[src/rtl/arc4_pkg.sv]
// Shared types for the ARC4 drop-N engine: FSM state encoding, swap-phase flag, S-box geometry.
package arc4_pkg;

  localparam int S_DEPTH = 256;

  typedef enum logic [4:0] {
    IDLE, INIT,
    KR_I, KW_I, KR_J, KW_J, KS_I, KS_J,
    LR, LC,
    SW_I, SW_IW, SW_J, SW_JW, SW_WI, SW_WJ,
    PR_K, PW_K, PO,
    DONE
  } state_t;

  // Selects what follows a swap: another discard, or a keystream output.
  typedef enum logic [1:0] {
    PH_KSA, PH_DROP, PH_PRGA
  } phase_t;

  function automatic logic is_last_index(input logic [7:0] v);
    return v == 8'(S_DEPTH - 1);
  endfunction

endpackage

[src/rtl/key_byte_sel.sv]
// Combinational mux returning byte n of a KEY_BYTES-wide key; byte 0 is the most significant.
module key_byte_sel #(
  parameter int KEY_BYTES = 3,
  parameter int IDX_W     = (KEY_BYTES > 1) ? $clog2(KEY_BYTES) : 1
) (
  input  logic [8*KEY_BYTES-1:0] key_i,
  input  logic [IDX_W-1:0]       idx_i,
  output logic [7:0]             byte_o
);

  always_comb begin
    byte_o = 8'd0;
    for (int n = 0; n < KEY_BYTES; n++) begin
      byte_o = (idx_i == IDX_W'(n)) ? key_i[8*(KEY_BYTES-1-n) +: 8] : byte_o;
    end
  end

endmodule

[src/rtl/arc4_dropn_core.sv]
// ARC4 decryption engine over external S/ct/pt memories: init, KSA, drop-N discard, PRGA.
// All memory-side outputs are registered and reflect the state being entered.
module arc4_dropn_core
  import arc4_pkg::*;
#(
  parameter int KEY_BYTES = 3,
  parameter int DROP_N    = 0
) (
  input  logic                   clk,
  input  logic                   rst,
  input  logic                   en,
  output logic                   rdy,
  input  logic [8*KEY_BYTES-1:0] key,
  output logic [7:0]             s_addr,
  output logic [7:0]             s_wrdata,
  output logic                   s_wren,
  input  logic [7:0]             s_rddata,
  output logic [7:0]             ct_addr,
  input  logic [7:0]             ct_rddata,
  output logic [7:0]             pt_addr,
  output logic [7:0]             pt_wrdata,
  output logic                   pt_wren
);

  localparam int              IDX_W     = (KEY_BYTES > 1) ? $clog2(KEY_BYTES) : 1;
  localparam logic [10:0]     DROP_W    = 11'(DROP_N);
  localparam logic [IDX_W-1:0] KIDX_LAST = IDX_W'(KEY_BYTES - 1);

  state_t                 state_q;
  phase_t                 phase_q;
  logic                   rdy_q;
  logic [8*KEY_BYTES-1:0] key_q;
  logic [7:0]             i_q, j_q, si_q, sj_q, k_q, len_q;
  logic [IDX_W-1:0]       kidx_q;
  logic [10:0]            drop_cnt_q;
  logic [7:0]             s_addr_q, s_wrdata_q, ct_addr_q, pt_addr_q, pt_wrdata_q;
  logic                   s_wren_q, pt_wren_q;

  logic [7:0] key_byte_s, i_inc_d, j_ksa_d, j_prga_d, out_addr_d;

  key_byte_sel #(.KEY_BYTES(KEY_BYTES), .IDX_W(IDX_W)) u_key_sel (
    .key_i  (key_q),
    .idx_i  (kidx_q),
    .byte_o (key_byte_s)
  );

  assign i_inc_d    = i_q + 8'd1;
  assign j_ksa_d    = j_q + s_rddata + key_byte_s;
  assign j_prga_d   = j_q + s_rddata;
  assign out_addr_d = si_q + sj_q;

  always_ff @(posedge clk) begin
    if (rst) begin
      state_q     <= IDLE;
      phase_q     <= PH_KSA;
      rdy_q       <= 1'b1;
      key_q       <= '0;
      i_q         <= 8'd0;
      j_q         <= 8'd0;
      si_q        <= 8'd0;
      sj_q        <= 8'd0;
      k_q         <= 8'd0;
      len_q       <= 8'd0;
      kidx_q      <= '0;
      drop_cnt_q  <= 11'd0;
      s_addr_q    <= 8'd0;
      s_wrdata_q  <= 8'd0;
      s_wren_q    <= 1'b0;
      ct_addr_q   <= 8'd0;
      pt_addr_q   <= 8'd0;
      pt_wrdata_q <= 8'd0;
      pt_wren_q   <= 1'b0;
    end else begin
      s_wren_q  <= 1'b0;
      pt_wren_q <= 1'b0;
      case (state_q)
        IDLE, DONE: begin
          state_q <= IDLE;
          rdy_q   <= 1'b1;
          if (en) begin
            key_q      <= key;
            i_q        <= 8'd0;
            j_q        <= 8'd0;
            kidx_q     <= '0;
            phase_q    <= PH_KSA;
            ct_addr_q  <= 8'd0;
            s_addr_q   <= 8'd0;
            s_wrdata_q <= 8'd0;
            s_wren_q   <= 1'b1;
            rdy_q      <= 1'b0;
            state_q    <= INIT;
          end
        end
        INIT: begin
          if (is_last_index(i_q)) begin
            i_q      <= 8'd0;
            s_addr_q <= 8'd0;
            state_q  <= KR_I;
          end else begin
            i_q        <= i_inc_d;
            s_addr_q   <= i_inc_d;
            s_wrdata_q <= i_inc_d;
            s_wren_q   <= 1'b1;
          end
        end
        KR_I: state_q <= KW_I;
        KW_I: begin
          si_q     <= s_rddata;
          j_q      <= j_ksa_d;
          s_addr_q <= j_ksa_d;
          state_q  <= KR_J;
        end
        KR_J: state_q <= KW_J;
        KW_J: begin
          sj_q       <= s_rddata;
          s_addr_q   <= i_q;
          s_wrdata_q <= s_rddata;
          s_wren_q   <= 1'b1;
          state_q    <= KS_I;
        end
        KS_I: begin
          s_addr_q   <= j_q;
          s_wrdata_q <= si_q;
          s_wren_q   <= 1'b1;
          state_q    <= KS_J;
        end
        KS_J: begin
          i_q      <= i_inc_d;
          s_addr_q <= i_inc_d;
          kidx_q   <= (kidx_q == KIDX_LAST) ? '0 : kidx_q + IDX_W'(1);
          state_q  <= is_last_index(i_q) ? LR : KR_I;
        end
        // ct_addr has sat at 0 since the start, so byte 0 is already on ct_rddata.
        LR: begin
          len_q       <= ct_rddata;
          pt_addr_q   <= 8'd0;
          pt_wrdata_q <= ct_rddata;
          pt_wren_q   <= 1'b1;
          state_q     <= LC;
        end
        LC: begin
          j_q        <= 8'd0;
          k_q        <= 8'd1;
          drop_cnt_q <= 11'd0;
          i_q        <= 8'd1;
          s_addr_q   <= 8'd1;
          if (DROP_W != 11'd0) begin
            phase_q <= PH_DROP;
            state_q <= SW_I;
          end else if (len_q != 8'd0) begin
            phase_q <= PH_PRGA;
            state_q <= SW_I;
          end else begin
            rdy_q   <= 1'b1;
            state_q <= DONE;
          end
        end
        SW_I: state_q <= SW_IW;
        SW_IW: begin
          si_q     <= s_rddata;
          j_q      <= j_prga_d;
          s_addr_q <= j_prga_d;
          state_q  <= SW_J;
        end
        SW_J: state_q <= SW_JW;
        SW_JW: begin
          sj_q       <= s_rddata;
          s_addr_q   <= i_q;
          s_wrdata_q <= s_rddata;
          s_wren_q   <= 1'b1;
          state_q    <= SW_WI;
        end
        SW_WI: begin
          s_addr_q   <= j_q;
          s_wrdata_q <= si_q;
          s_wren_q   <= 1'b1;
          state_q    <= SW_WJ;
        end
        SW_WJ: begin
          if (phase_q == PH_PRGA) begin
            s_addr_q  <= out_addr_d;
            ct_addr_q <= k_q;
            state_q   <= PR_K;
          end else if (drop_cnt_q + 11'd1 != DROP_W) begin
            drop_cnt_q <= drop_cnt_q + 11'd1;
            i_q        <= i_inc_d;
            s_addr_q   <= i_inc_d;
            state_q    <= SW_I;
          end else if (len_q != 8'd0) begin
            phase_q  <= PH_PRGA;
            i_q      <= i_inc_d;
            s_addr_q <= i_inc_d;
            state_q  <= SW_I;
          end else begin
            rdy_q   <= 1'b1;
            state_q <= DONE;
          end
        end
        PR_K: state_q <= PW_K;
        PW_K: begin
          pt_addr_q   <= k_q;
          pt_wrdata_q <= s_rddata ^ ct_rddata;
          pt_wren_q   <= 1'b1;
          state_q     <= PO;
        end
        PO: begin
          if (k_q == len_q) begin
            rdy_q   <= 1'b1;
            state_q <= DONE;
          end else begin
            k_q      <= k_q + 8'd1;
            i_q      <= i_inc_d;
            s_addr_q <= i_inc_d;
            state_q  <= SW_I;
          end
        end
        default: begin
          rdy_q   <= 1'b1;
          state_q <= IDLE;
        end
      endcase
    end
  end

  assign rdy       = rdy_q;
  assign s_addr    = s_addr_q;
  assign s_wrdata  = s_wrdata_q;
  assign s_wren    = s_wren_q;
  assign ct_addr   = ct_addr_q;
  assign pt_addr   = pt_addr_q;
  assign pt_wrdata = pt_wrdata_q;
  assign pt_wren   = pt_wren_q;

endmodule

[config.mk]
export PLATFORM = ihp-sg13g2
export DESIGN_NAME = arc4_dropn_core
export DESIGN_NICKNAME = d
export VERILOG_FILES = /design/src/rtl/arc4_pkg.sv /design/src/rtl/key_byte_sel.sv /design/src/rtl/arc4_dropn_core.sv
export SDC_FILE = /design/constraint.sdc
export NUM_CORES = 1
export LEC_CHECK = 0
export CAP_MARGIN = 15
export CORE_ASPECT_RATIO = 0.8
export CORE_UTILIZATION = 59
export DETAILED_ROUTE_END_ITERATION = 6
export DONT_BUFFER_PORTS = 1
export PLACE_DENSITY = 0.86
export SLEW_MARGIN = 20
export SYNTH_ARGS = -nofsm -noshare
export SYNTH_HDL_FRONTEND = slang
export SYNTH_SLANG_ARGS = --single-unit
[constraint.sdc]
create_clock -name clk -period 4.6 [get_ports clk]
set_clock_uncertainty 0.05 [all_clocks]
set_input_delay 0.92 -clock clk [delete_from_list [all_inputs] [get_ports clk]]
set_output_delay 0.92 -clock clk [all_outputs]
set_load 0.02 [all_outputs]
; ---- Word level (Yosys, flattened, before mapping)
; Cells that the tools add are included.
[word_totals]
reg_bits = 135
latch_bits = 0
ram_bits = 0
rom_bits = 0
in_bits = 43
out_inout_bits = 43
word_cells = 144
memories = 0
[op_classes]
add_sub_neg = 7
multipliers = 0
n_div = 0
order_cmp = 0
eq_ne = 35
shifts = 0
n_mux = 49
n_bitwise = 2
reduce_logical = 32
[op_table]
columns = op, n
row1 = $mux W8, 13
row2 = $pmux W5 S19, 1
row3 = $pmux W8 S10, 1
row4 = $pmux W8 S2, 4
row5 = $pmux W8 S4, 2
row6 = $pmux W8 S6, 1
row7 = $eq A5 B4 Y1 const B, 8
row8 = $mux W5, 5
row9 = $add A8 B8 Y8, 3
row10 = $mux W11, 2
row11 = $pmux W11 S2, 1
row12 = $eq A5 B3 Y1 const B, 4
row13 = $eq A5 B5 Y1 const B, 4
row14 = $ne A2 B2 Y1 const B, 9
row15 = $add A8 B1 Y8 const B, 2
row16 = $reduce_or A15 Y1, 1
row17 = $reduce_and A4 Y1, 3
row18 = $add A11 B1 Y11 const B, 1
row19 = $reduce_bool A11 Y1, 1
row20 = $eq A5 B2 Y1 const B, 2
row21 = $mux W2, 5
row22 = $reduce_bool A10 Y1, 1
row23 = $reduce_bool A2 Y1, 5
row24 = $reduce_or A2 Y1, 5
row25 = other kinds (26), 41

; ---- Depth between registers and ports, before layout
; Gate-level depths: netlist of the first run.
[logic_depth]
word_depth = 6
mapped_depth = 15
ltp_nobuf = 10

; ---- Hierarchy
; A second synthesis of the first run with hierarchy kept.
[hier_totals]
cells_unflattened = 1080
area_unflattened_um2 = 15734.7
[by_module_without_submodules]
columns = module, instances, cells_each, area_each_um2, seq_area_each_um2
row1 = arc4_dropn_core, 1, 1053, 15263.0, 6564.5
row2 = key_byte_sel, 1, 27, 471.7, 0.0

; ---- Worst setup path before layout of the first run
; Ideal clock, no wire load.
[synth_path]
kind = in2reg
from = in s_rddata[1]
to = reg j_q[7]
setup_ps = 127
arrival_ps = 2296
required_time_ps = 4423
path_slack_ps = 2127
cell_stages = 12
n_path_buf = 2
cell_sequence = buf_16 -> xnor2_1 -> xor2_1 -> and4_2 -> a221oi_1 -> o21ai_1 -> nand3_1 -> buf_4 -> a221oi_1 -> and3_1 -> or3_1 -> nand3_1
[synth_between]
elab_chain_len = 3
[synth_lines]
columns = element, line
row1 = from (decl), arc4_dropn_core.sv:17  ; input logic [7:0] s_rddata,
row2 = $add A8 B8 Y8 *, "arc4_dropn_core.sv:48, arc4_dropn_core.sv:49"
row3 = $add A8 B8 Y8, arc4_dropn_core.sv:48  ; assign j_ksa_d = j_q + s_rddata + key_byte_s;
row4 = $pmux W8 S4 *, arc4_dropn_core.sv:76  ; case (state_q)
row5 = to (signal assigned), arc4_dropn_core.sv:109  ; j_q <= j_ksa_d;
row6 = to (signal assigned), arc4_dropn_core.sv:161  ; j_q <= j_prga_d;
row7 = to (decl), arc4_dropn_core.sv:33  ; logic [7:0] i_q, j_q, si_q, sj_q, k_q, len_q;
; Every way passes the cells marked *; elsewhere a longest branch is shown, timed or not.
; A chain may end at the register's enable or synchronous reset.

; ---- Final worst setup path of the first run
[layout_path]
from = in s_rddata[1]
to = reg s_addr_q[7], in the netlist s_addr[7]
[layout_between]
elab_chain_len = 3
[layout_lines]
columns = element, line
row1 = $add A8 B8 Y8 *, "arc4_dropn_core.sv:48, arc4_dropn_core.sv:49"
row2 = $add A8 B8 Y8, arc4_dropn_core.sv:48
row3 = $pmux W8 S10 *, arc4_dropn_core.sv:76
row4 = to (signal assigned), arc4_dropn_core.sv:101  ; s_addr_q <= i_inc_d;
row5 = to (signal assigned), arc4_dropn_core.sv:110  ; s_addr_q <= j_ksa_d;
row6 = to (signal assigned), arc4_dropn_core.sv:116  ; s_addr_q <= i_q;
row7 = to (decl), arc4_dropn_core.sv:36  ; logic [7:0] s_addr_q, s_wrdata_q, ct_addr_q, pt_addr_q, pt_wrdata_q;
; Marked as above.

==> impl_metrics.json, run 1 <==
{
  "status": "finished with violations",
  "violations": "max-fanout violations",
  "dp.cells": 1130,
  "drive_above_1_share": 0.05654,
  "holdWs_ns": 0.2326,
  "period_needed_ns": 2.420,
  "initial_core_util": 0.6086,
  "grt.overflow.total": 0,
  "clock.fmax_ghz": 0.4132,
  "die_y_um": 178.7,
  "worst_pin_slew_ns": 0.6384,
  "insertion_delay_ns": 0.39,
  "synth_top_area_frac": 0.4308,
  "yosysMostFrequentCell": "nand2_1",
  "hold_violations": 0,
  "cp_max_fo": 10,
  "fill_cells": 1237,
  "cts_setup_buffers": 0,
  "slew_violations": 0,
  "cts-root-buf": "buf_8",
  "io_pins": 86,
  "io_buffers": 0,
  "p_leak_nw": 584.8,
  "synth_seq_area_share": 0.4308,
  "setup_violations": 0,
  "worstPathRequired_ns": 4.80,
  "r2r_slack_ns": 2.28,
  "syn_inst": 1047,
  "synth_ff_type": "dfrbpq_1",
  "cpPeakStageDelay_ns": 0.27,
  "nNetsFinal": 1224,
  "via_per_inst": 6.542,
  "clkTransAtPathRegs_ns": 0.03,
  "drt-initial-drc-count": 575,
  "syn_avg_cell_area_um2": 14.56,
  "final_cells": 1185,
  "cts_buffer_depth": 3,
  "crit_path_cell_trace": "xnor2_1 -> xor2_1 -> and4_2 -> a221oi_1 -> o21ai_1 -> nand3_1 -> a221oi_1 -> and3_1 -> or3_1 -> nand3_1",
  "drv_cap": 0,
  "dp_hpwl_um": 24180,
  "wl_per_cell_um": 27.57,
  "routed_wl_um": 32680,
  "yosysUniqueCellTypes": 39,
  "path_class": "input pin to register",
  "cts-buffers-inserted": 49,
  "synth_area_leaders": "dfrbpq_1, a21oi_1, nand2_1",
  "cp-end-kind": "register",
  "ir_worst_vdd_v": 0.004110,
  "cp_slowest_cell": "a221oi_1",
  "cts_hold_buf": 0,
  "power_w": 0.004039,
  "drc_errors": 0,
  "postRouteAntennaNets": 0,
  "die_x_um": 214.7,
  "grt_pass1_wl_um": 51030,
  "h-tree-depth": 5,
  "tns_ns": 0,
  "multi_input_area_um2": 7584,
  "synthesis.area_um2": 15240,
  "cts_tree": "done",
  "rsz0062_at_grt": "no",
  "arrival_ns": 2.62,
  "grt_pass1_vias": 7514,
  "synthTopCellsByCount": "nand2_1, a21oi_1, dfrbpq_1, nor2_1, buf_1",
  "drtPass1Iterations": 5,
  "yosysTopAreaCell": "dfrbpq_1",
  "gp_congestion": 0.4962,
  "start_kind": "input pin",
  "drv_fanout": 1,
  "row_count": 37,
  "antenna_found_initial": 0,
  "fin_crit_sh": 0.5261,
  "p_per_area_nw_per_um2": 236.1,
  "nWellTaps": 0,
  "grtUsageTotal": 0.1155,
  "cts.repair.resized": 0,
  "hold_class": "register to register",
  "vias": 7752,
  "core_um2": 25040,
  "cts.sinks": 134,
  "grt_max_degree": 105,
  "yosys_register_bits": 134,
  "die_area_um2": 38370,
  "ff_latch_area_um2": 6565,
  "area.growth.synth_to_final_pct": 12.26,
  "slew_headroom": 0.7454,
  "yosysWarnings": 1,
  "antenna_cells": 0
}
==> worst max-delay path: cells and delay by family <==
kind / cells / cell delay (ns)
AOI/OAI and AO/OA: 3 / 0.46
xor gates and xnor gates: 2 / 0.35
and+or+nand+nor: 5 / 0.88
==> cells in the final DEF (no fill, tap or decap) <==
cell type    n
a21o_2       1
a21oi_2      2
or2_1       11
a221oi_1    11
nor2_2       5
xnor2_1     33
and2_2       1
o21ai_1     71
nor3_1      30
a21oi_1    145
tiehi      134
buf_8       33
or4_1        3
nand2_1    161
mux2_1      12
nand4_1      4
and4_2       2
nor4_1       7
or3_1        7
nand3b_1     4
nand2b_1    15
mux2_2       4
dfrbpq_1   134
inv_1       26
nor3_2       2
buf_1       47
a22oi_1     25
a21o_1      11
nand2_2      1
nor2b_1     26
and2_1      20
buf_16      16
and4_1       6
xor2_1      26
and3_1      13
nor2_1      93
nand3_1     43
==> sequential cells by signal, indices dropped and copies added, names as in the netlist <==
| signal | cells |
|---|---|
| pt_wrdata | 8 |
| kidx_q | 2 |
| i_q | 8 |
| drop_cnt_q | 11 |
| state_q | 5 |
| k_q | 8 |
| s_addr | 8 |
| rdy | 1 |
| key_q | 24 |
| si_q | 8 |
| sj_q | 8 |
| s_wren | 1 |
| pt_addr | 8 |
| len_q | 8 |
| ct_addr | 8 |
| pt_wren | 1 |
| j_q | 8 |
| s_wrdata | 8 |
| phase_q | 1 |
==> cell families (layout without fill, tap and decap cells) <==
group           count (synthesis)  count (layout)  share of synthesized area
simple gates                  454             454                     0.2530
compound gates                266             266                     0.1689
flops                         134             134                     0.4308
buf+inv                       117             122                    0.07108
xor+xnor                       59              59                    0.05620
mux                            16              16                    0.01953
other cells                     1             134                  0.0004763
==> through the flow <==
step | area (um^2) | util | setup WS (ns)
after CTS | 17110 | 0.6832 | 2.232
final | 17110 | 0.6832 | 2.180
after floorplan | 16200 | - | 2.127
after global routing | 17110 | 0.6832 | 2.115
after global placement | 15570 | 0.6218 | 2.017
after detailed placement | 15570 | 0.6218 | 1.846
==> routing by layer <==
metal / GRT usage / wire (um)
Metal4: 0.002557 / 2061
Metal2: 0.2934 / 16530
Metal5: 0 / 89
Metal3: 0.1784 / 14000
==> final timing paths <==
path                            endpoint                   startpoint  depth (start not counted)
min reg2reg  drop_cnt_q[10]$_SDFFE_PP0P_  drop_cnt_q[10]$_SDFFE_PP0P_                          2
min          drop_cnt_q[10]$_SDFFE_PP0P_  drop_cnt_q[10]$_SDFFE_PP0P_                          2
max reg2reg       s_addr[7]$_SDFFE_PP0P_       kidx_q[1]$_SDFFE_PP0P_                         11
max               s_addr[7]$_SDFFE_PP0P_                  s_rddata[1]                         10
==> final cells by class <==
| type | count | share of cell area |
|---|---|---|
| Clock buffer | 49 | 0.08792 |
| Clock inverter | 6 | 0.001909 |
| Inverter | 20 | 0.006363 |
| Multi-Input combinational cell | 795 | 0.4433 |
| Sequential cell | 134 | 0.3837 |
| Tie cell | 134 | 0.05685 |
| Timing Repair Buffer | 47 | 0.01994 |
==> power by group <==
part / switching, W / internal [W] / total, W
Combinational: 0.000457 / 0.000246 / 0.000703
Clock: 0.000447 / 0.00103 / 0.00148
Sequential: 0.000104 / 0.00175 / 0.00185
Total: 0.00101 / 0.00303 / 0.00404
Note: power is estimated with default switching activity, not from simulation.
==> run 2, diff against run 1 <==
--- a/config.mk
+++ b/config.mk
@@ -5,12 +5,13 @@
 export SDC_FILE = /design/constraint.sdc
 export NUM_CORES = 1
 export LEC_CHECK = 0
+export ABC_AREA = 1
 export CAP_MARGIN = 15
 export CORE_ASPECT_RATIO = 0.8
-export CORE_UTILIZATION = 59
+export CORE_UTILIZATION = 57
 export DETAILED_ROUTE_END_ITERATION = 6
 export DONT_BUFFER_PORTS = 1
-export PLACE_DENSITY = 0.86
+export PLACE_DENSITY = 0.87
 export SLEW_MARGIN = 20
 export SYNTH_ARGS = -nofsm -noshare
 export SYNTH_HDL_FRONTEND = slang
==> constraint.sdc (replaced) <==
create_clock -name clk -period 1.95 [get_ports clk]
set_clock_uncertainty 0.05 [all_clocks]
set_input_delay 0.39 -clock clk [delete_from_list [all_inputs] [get_ports clk]]
set_output_delay 0.39 -clock clk [all_outputs]
set_load 0.02 [all_outputs]
==> run 2 against run 1 <==
The run still ends with max-fanout violations unresolved. Register-to-register slack got worse by 2.1 ns. Cell count up 3.4%. Core utilization fell by 0.21 points. Total power increased by 150%. Via count shrank 6.0%. Synthesized cell count is 3.8% lower. Die area is 2.6% lower. Non-clock buffer count is 27 higher. Critical path type is now register to register. Largest cell class is now sequential cells.
==> impl_metrics.json, run 2 <==
{
  "drv_cap": 0,
  "status": "finished with violations",
  "setup_violations": 0,
  "ir_worst_vdd_v": 0.007751,
  "cp_slowest_cell": "dfrbpq_1",
  "yosys.area_share.simple": 0.2471,
  "slew_violations": 0,
  "row_count": 37,
  "cp_max_fo": 5,
  "grtUsageTotal": 0.1094,
  "synth_seq_area_share": 0.4605,
  "cp_common_cell": "nand2_2",
  "layout_commonest_cell": "inv_1",
  "wl_per_cell_um": 24.90,
  "tns_ns": 0,
  "p_int_w": 0.007420,
  "synth_area_leaders": "dfrbpq_1, a21oi_1, nand2_1",
  "grt_pass1_wl_um": 46840,
  "grt.overflow.total": 0,
  "hold_violations": 0,
  "antenna_cells": 0,
  "vias": 7288,
  "period_needed_ns": 1.808,
  "wl_metal4_um": 1831,
  "power_frac_comb": 0.186,
  "clock.fmax_ghz": 0.5530,
  "grt_max_degree": 47,
  "hold_class": "input pin to register",
  "start_kind": "register",
  "yosysUniqueCellTypes": 35,
  "cts-buffers-inserted": 49,
  "cpPeakStageDelay_ns": 0.24,
  "core_um2": 24640,
  "die_area_um2": 37370,
  "grt_pass1_vias": 6999,
  "synth_mux_area_frac": 0,
  "nWellTaps": 0,
  "swShare": 0.2578,
  "cts_tree": "done",
  "cts_buffer_depth": 3,
  "synth_ff_type": "dfrbpq_1",
  "worst_pin_slew_ns": 0.2833,
  "yosysTopAreaCell": "dfrbpq_1",
  "yosysWarnings": 1,
  "routed_wl_um": 30510,
  "cp-end-kind": "register",
  "drc_errors": 0,
  "io_buffers": 0,
  "via_per_inst": 5.949,
  "holdWs_ns": 0.03695,
  "crit_path_cell_trace": "inv_2 -> nor2_2 -> nand2_1 -> nand3_1 -> nand2_2 -> o21ai_1 -> nand2_2 -> nand2_2 -> nand2_2 -> nand2_2 -> nand2_2 -> nand2_2 -> nand2_2 -> nand2_2 -> nand2_2 -> nand2_2 -> nand2_2 -> nand3_1 -> nand2_2 -> nor2b_2 -> nor2b_2",
  "die_y_um": 176.5,
  "fin_crit_sh": 0.9274,
  "synthesis.area_um2": 14260,
  "largest_reg_flops": 24,
  "cts-root-buf": "buf_8",
  "area.growth.synth_to_final_pct": 17.72,
  "violations": "max-fanout violations",
  "die_x_um": 211.8,
  "drv_fanout": 1,
  "drtPass1Iterations": 5,
  "insertion_delay_ns": 0.37,
  "dp_hpwl_um": 23190,
  "worstPathRequired_ns": 2.15,
  "syn_inst": 1007,
  "drive_above_1_share": 0.1184,
  "io_pins": 86,
  "p_leak_nw": 601.8,
  "synth_top_area_frac": 0.4605,
  "layout_common_cells": "inv_1, tiehi, dfrbpq_1",
  "nNetsFinal": 1264,
  "arrival_ns": 2.01,
  "top_register": "key_q",
  "power_w": 0.009998,
  "p_clk_frac": 0.346,
  "yosys_register_bits": 134,
  "crit_family": "simple AND/OR/NAND/NOR gates",
  "synthTopCellsByCount": "dfrbpq_1, nand2_1, inv_1, a21oi_1, nor2_1",
  "metal3_length_um": 13870,
  "cts.sinks": 134,
  "clkTransAtPathRegs_ns": 0.02,
  "h-tree-depth": 5,
  "drt-initial-drc-count": 547,
  "rsz0062_at_grt": "no",
  "fill_cells": 1149,
  "slew_headroom": 0.8870,
  "synth_comb_area_leader": "simple AND/OR/NAND/NOR gates",
  "p_sw_w": 0.002578,
  "synth-compound-area-share": 0.1592,
  "initial_core_util": 0.5786,
  "drt-metal2-wl_um": 14690,
  "reg_top3": "key_q (24), drop_cnt_q (11)",
  "crit_buf_inv": 1,
  "synth_xor_area_frac": 0.03768,
  "syn_avg_cell_area_um2": 14.16,
  "gp_congestion": 0.4722,
  "antenna_found_initial": 0,
  "power_frac_seq": 0.468,
  "p_per_area_nw_per_um2": 595.8,
  "postRouteAntennaNets": 0,
  "path_class": "register to register"
}
==> run 2: cell count changes after synthesis, moves of 13 or more <==
cell     previous run  this run
a21oi_1           145       114
nand2_2             1        45
buf_1              72        26
inv_1              20       133
and2_1             20         7
nor2_2              5        18
xnor2_1            33        11
nor2b_1            26         6
nand2_1           161       134
==> run 2: stage by stage <==
step	utilization	cell area, um^2	cells	setup slack, ns
after CTS	0.6764	16670	1213	0.1009
after detailed placement	0.6140	15130	1158	0.08021
after global placement	0.6140	15130	1158	0.1616
after global routing	0.6811	16780	1225	0.0008686
final	0.6811	16780	1225	0.1415
after floorplan	-	15220	1140	0.2073
==> run 2: timing repair <==
action / in CTS / in global routing
setup endpoints to repair: 0 / 30
resized for setup: 0 / 7
setup buffers: 0 / 12
hold buffers: 0 / 0
==> run 2: cell type report <==
class / count / area [um^2] / share of cell area
sequential: 134 / 6566 / 0.3913
clock inverter: 6 / 32.66 / 0.001946
timing repair buffer: 74 / 546.1 / 0.03254
clock buffer: 49 / 1504 / 0.08963
inverter: 143 / 807.4 / 0.04811
multi-input combinational: 685 / 6352 / 0.3785
tie: 134 / 972.5 / 0.05795
==> run 2: power groups by stage <==
stage | clock network [W] | logic, W | registers (W)
2_1_floorplan | 0 | 0.00135 | 0.00461
6_report | 0.00346 | 0.00186 | 0.00467
4_1_cts | 0.00348 | 0.00175 | 0.00469
3_5_place_dp | 0 | 0.00172 | 0.00471
5_1_grt | 0.00362 | 0.00206 | 0.00472
3_3_place_gp | 0 | 0.00166 | 0.00470
==> run 2: path summary, 6_finish.rpt <==
path / from / endpoint / slack, ns / depth (start not counted)
worst max-delay path: kidx_q[1]$_SDFFE_PP0P_ / s_addr[7]$_SDFFE_PP0P_ / 0.14 / 21
worst max register to register: kidx_q[1]$_SDFFE_PP0P_ / s_addr[7]$_SDFFE_PP0P_ / 0.14 / 21
worst min register to register: key_q[21]$_SDFFE_PP0P_ / key_q[21]$_SDFFE_PP0P_ / 0.24 / 2
worst min-delay path: rst / s_wren$_SDFF_PP0_ / 0.04 / 1
==> run 2: logic make-up after synthesis <==
group                     count (synthesis)
and+or+nand+nor                         412
xor gates and xnor gates                 37
DFF                                     134
other                                     1
AOI/OAI and AO/OA                       236
buffers and inverters                   187
==> run 2: layer usage <==
| metal | global-route usage | part of all wire |
|---|---|---|
| Metal5 | 0.0003744 | 0.0039 |
| Metal4 | 0.0005986 | 0.060 |
| Metal3 | 0.1804 | 0.45 |
| Metal2 | 0.2654 | 0.48 |
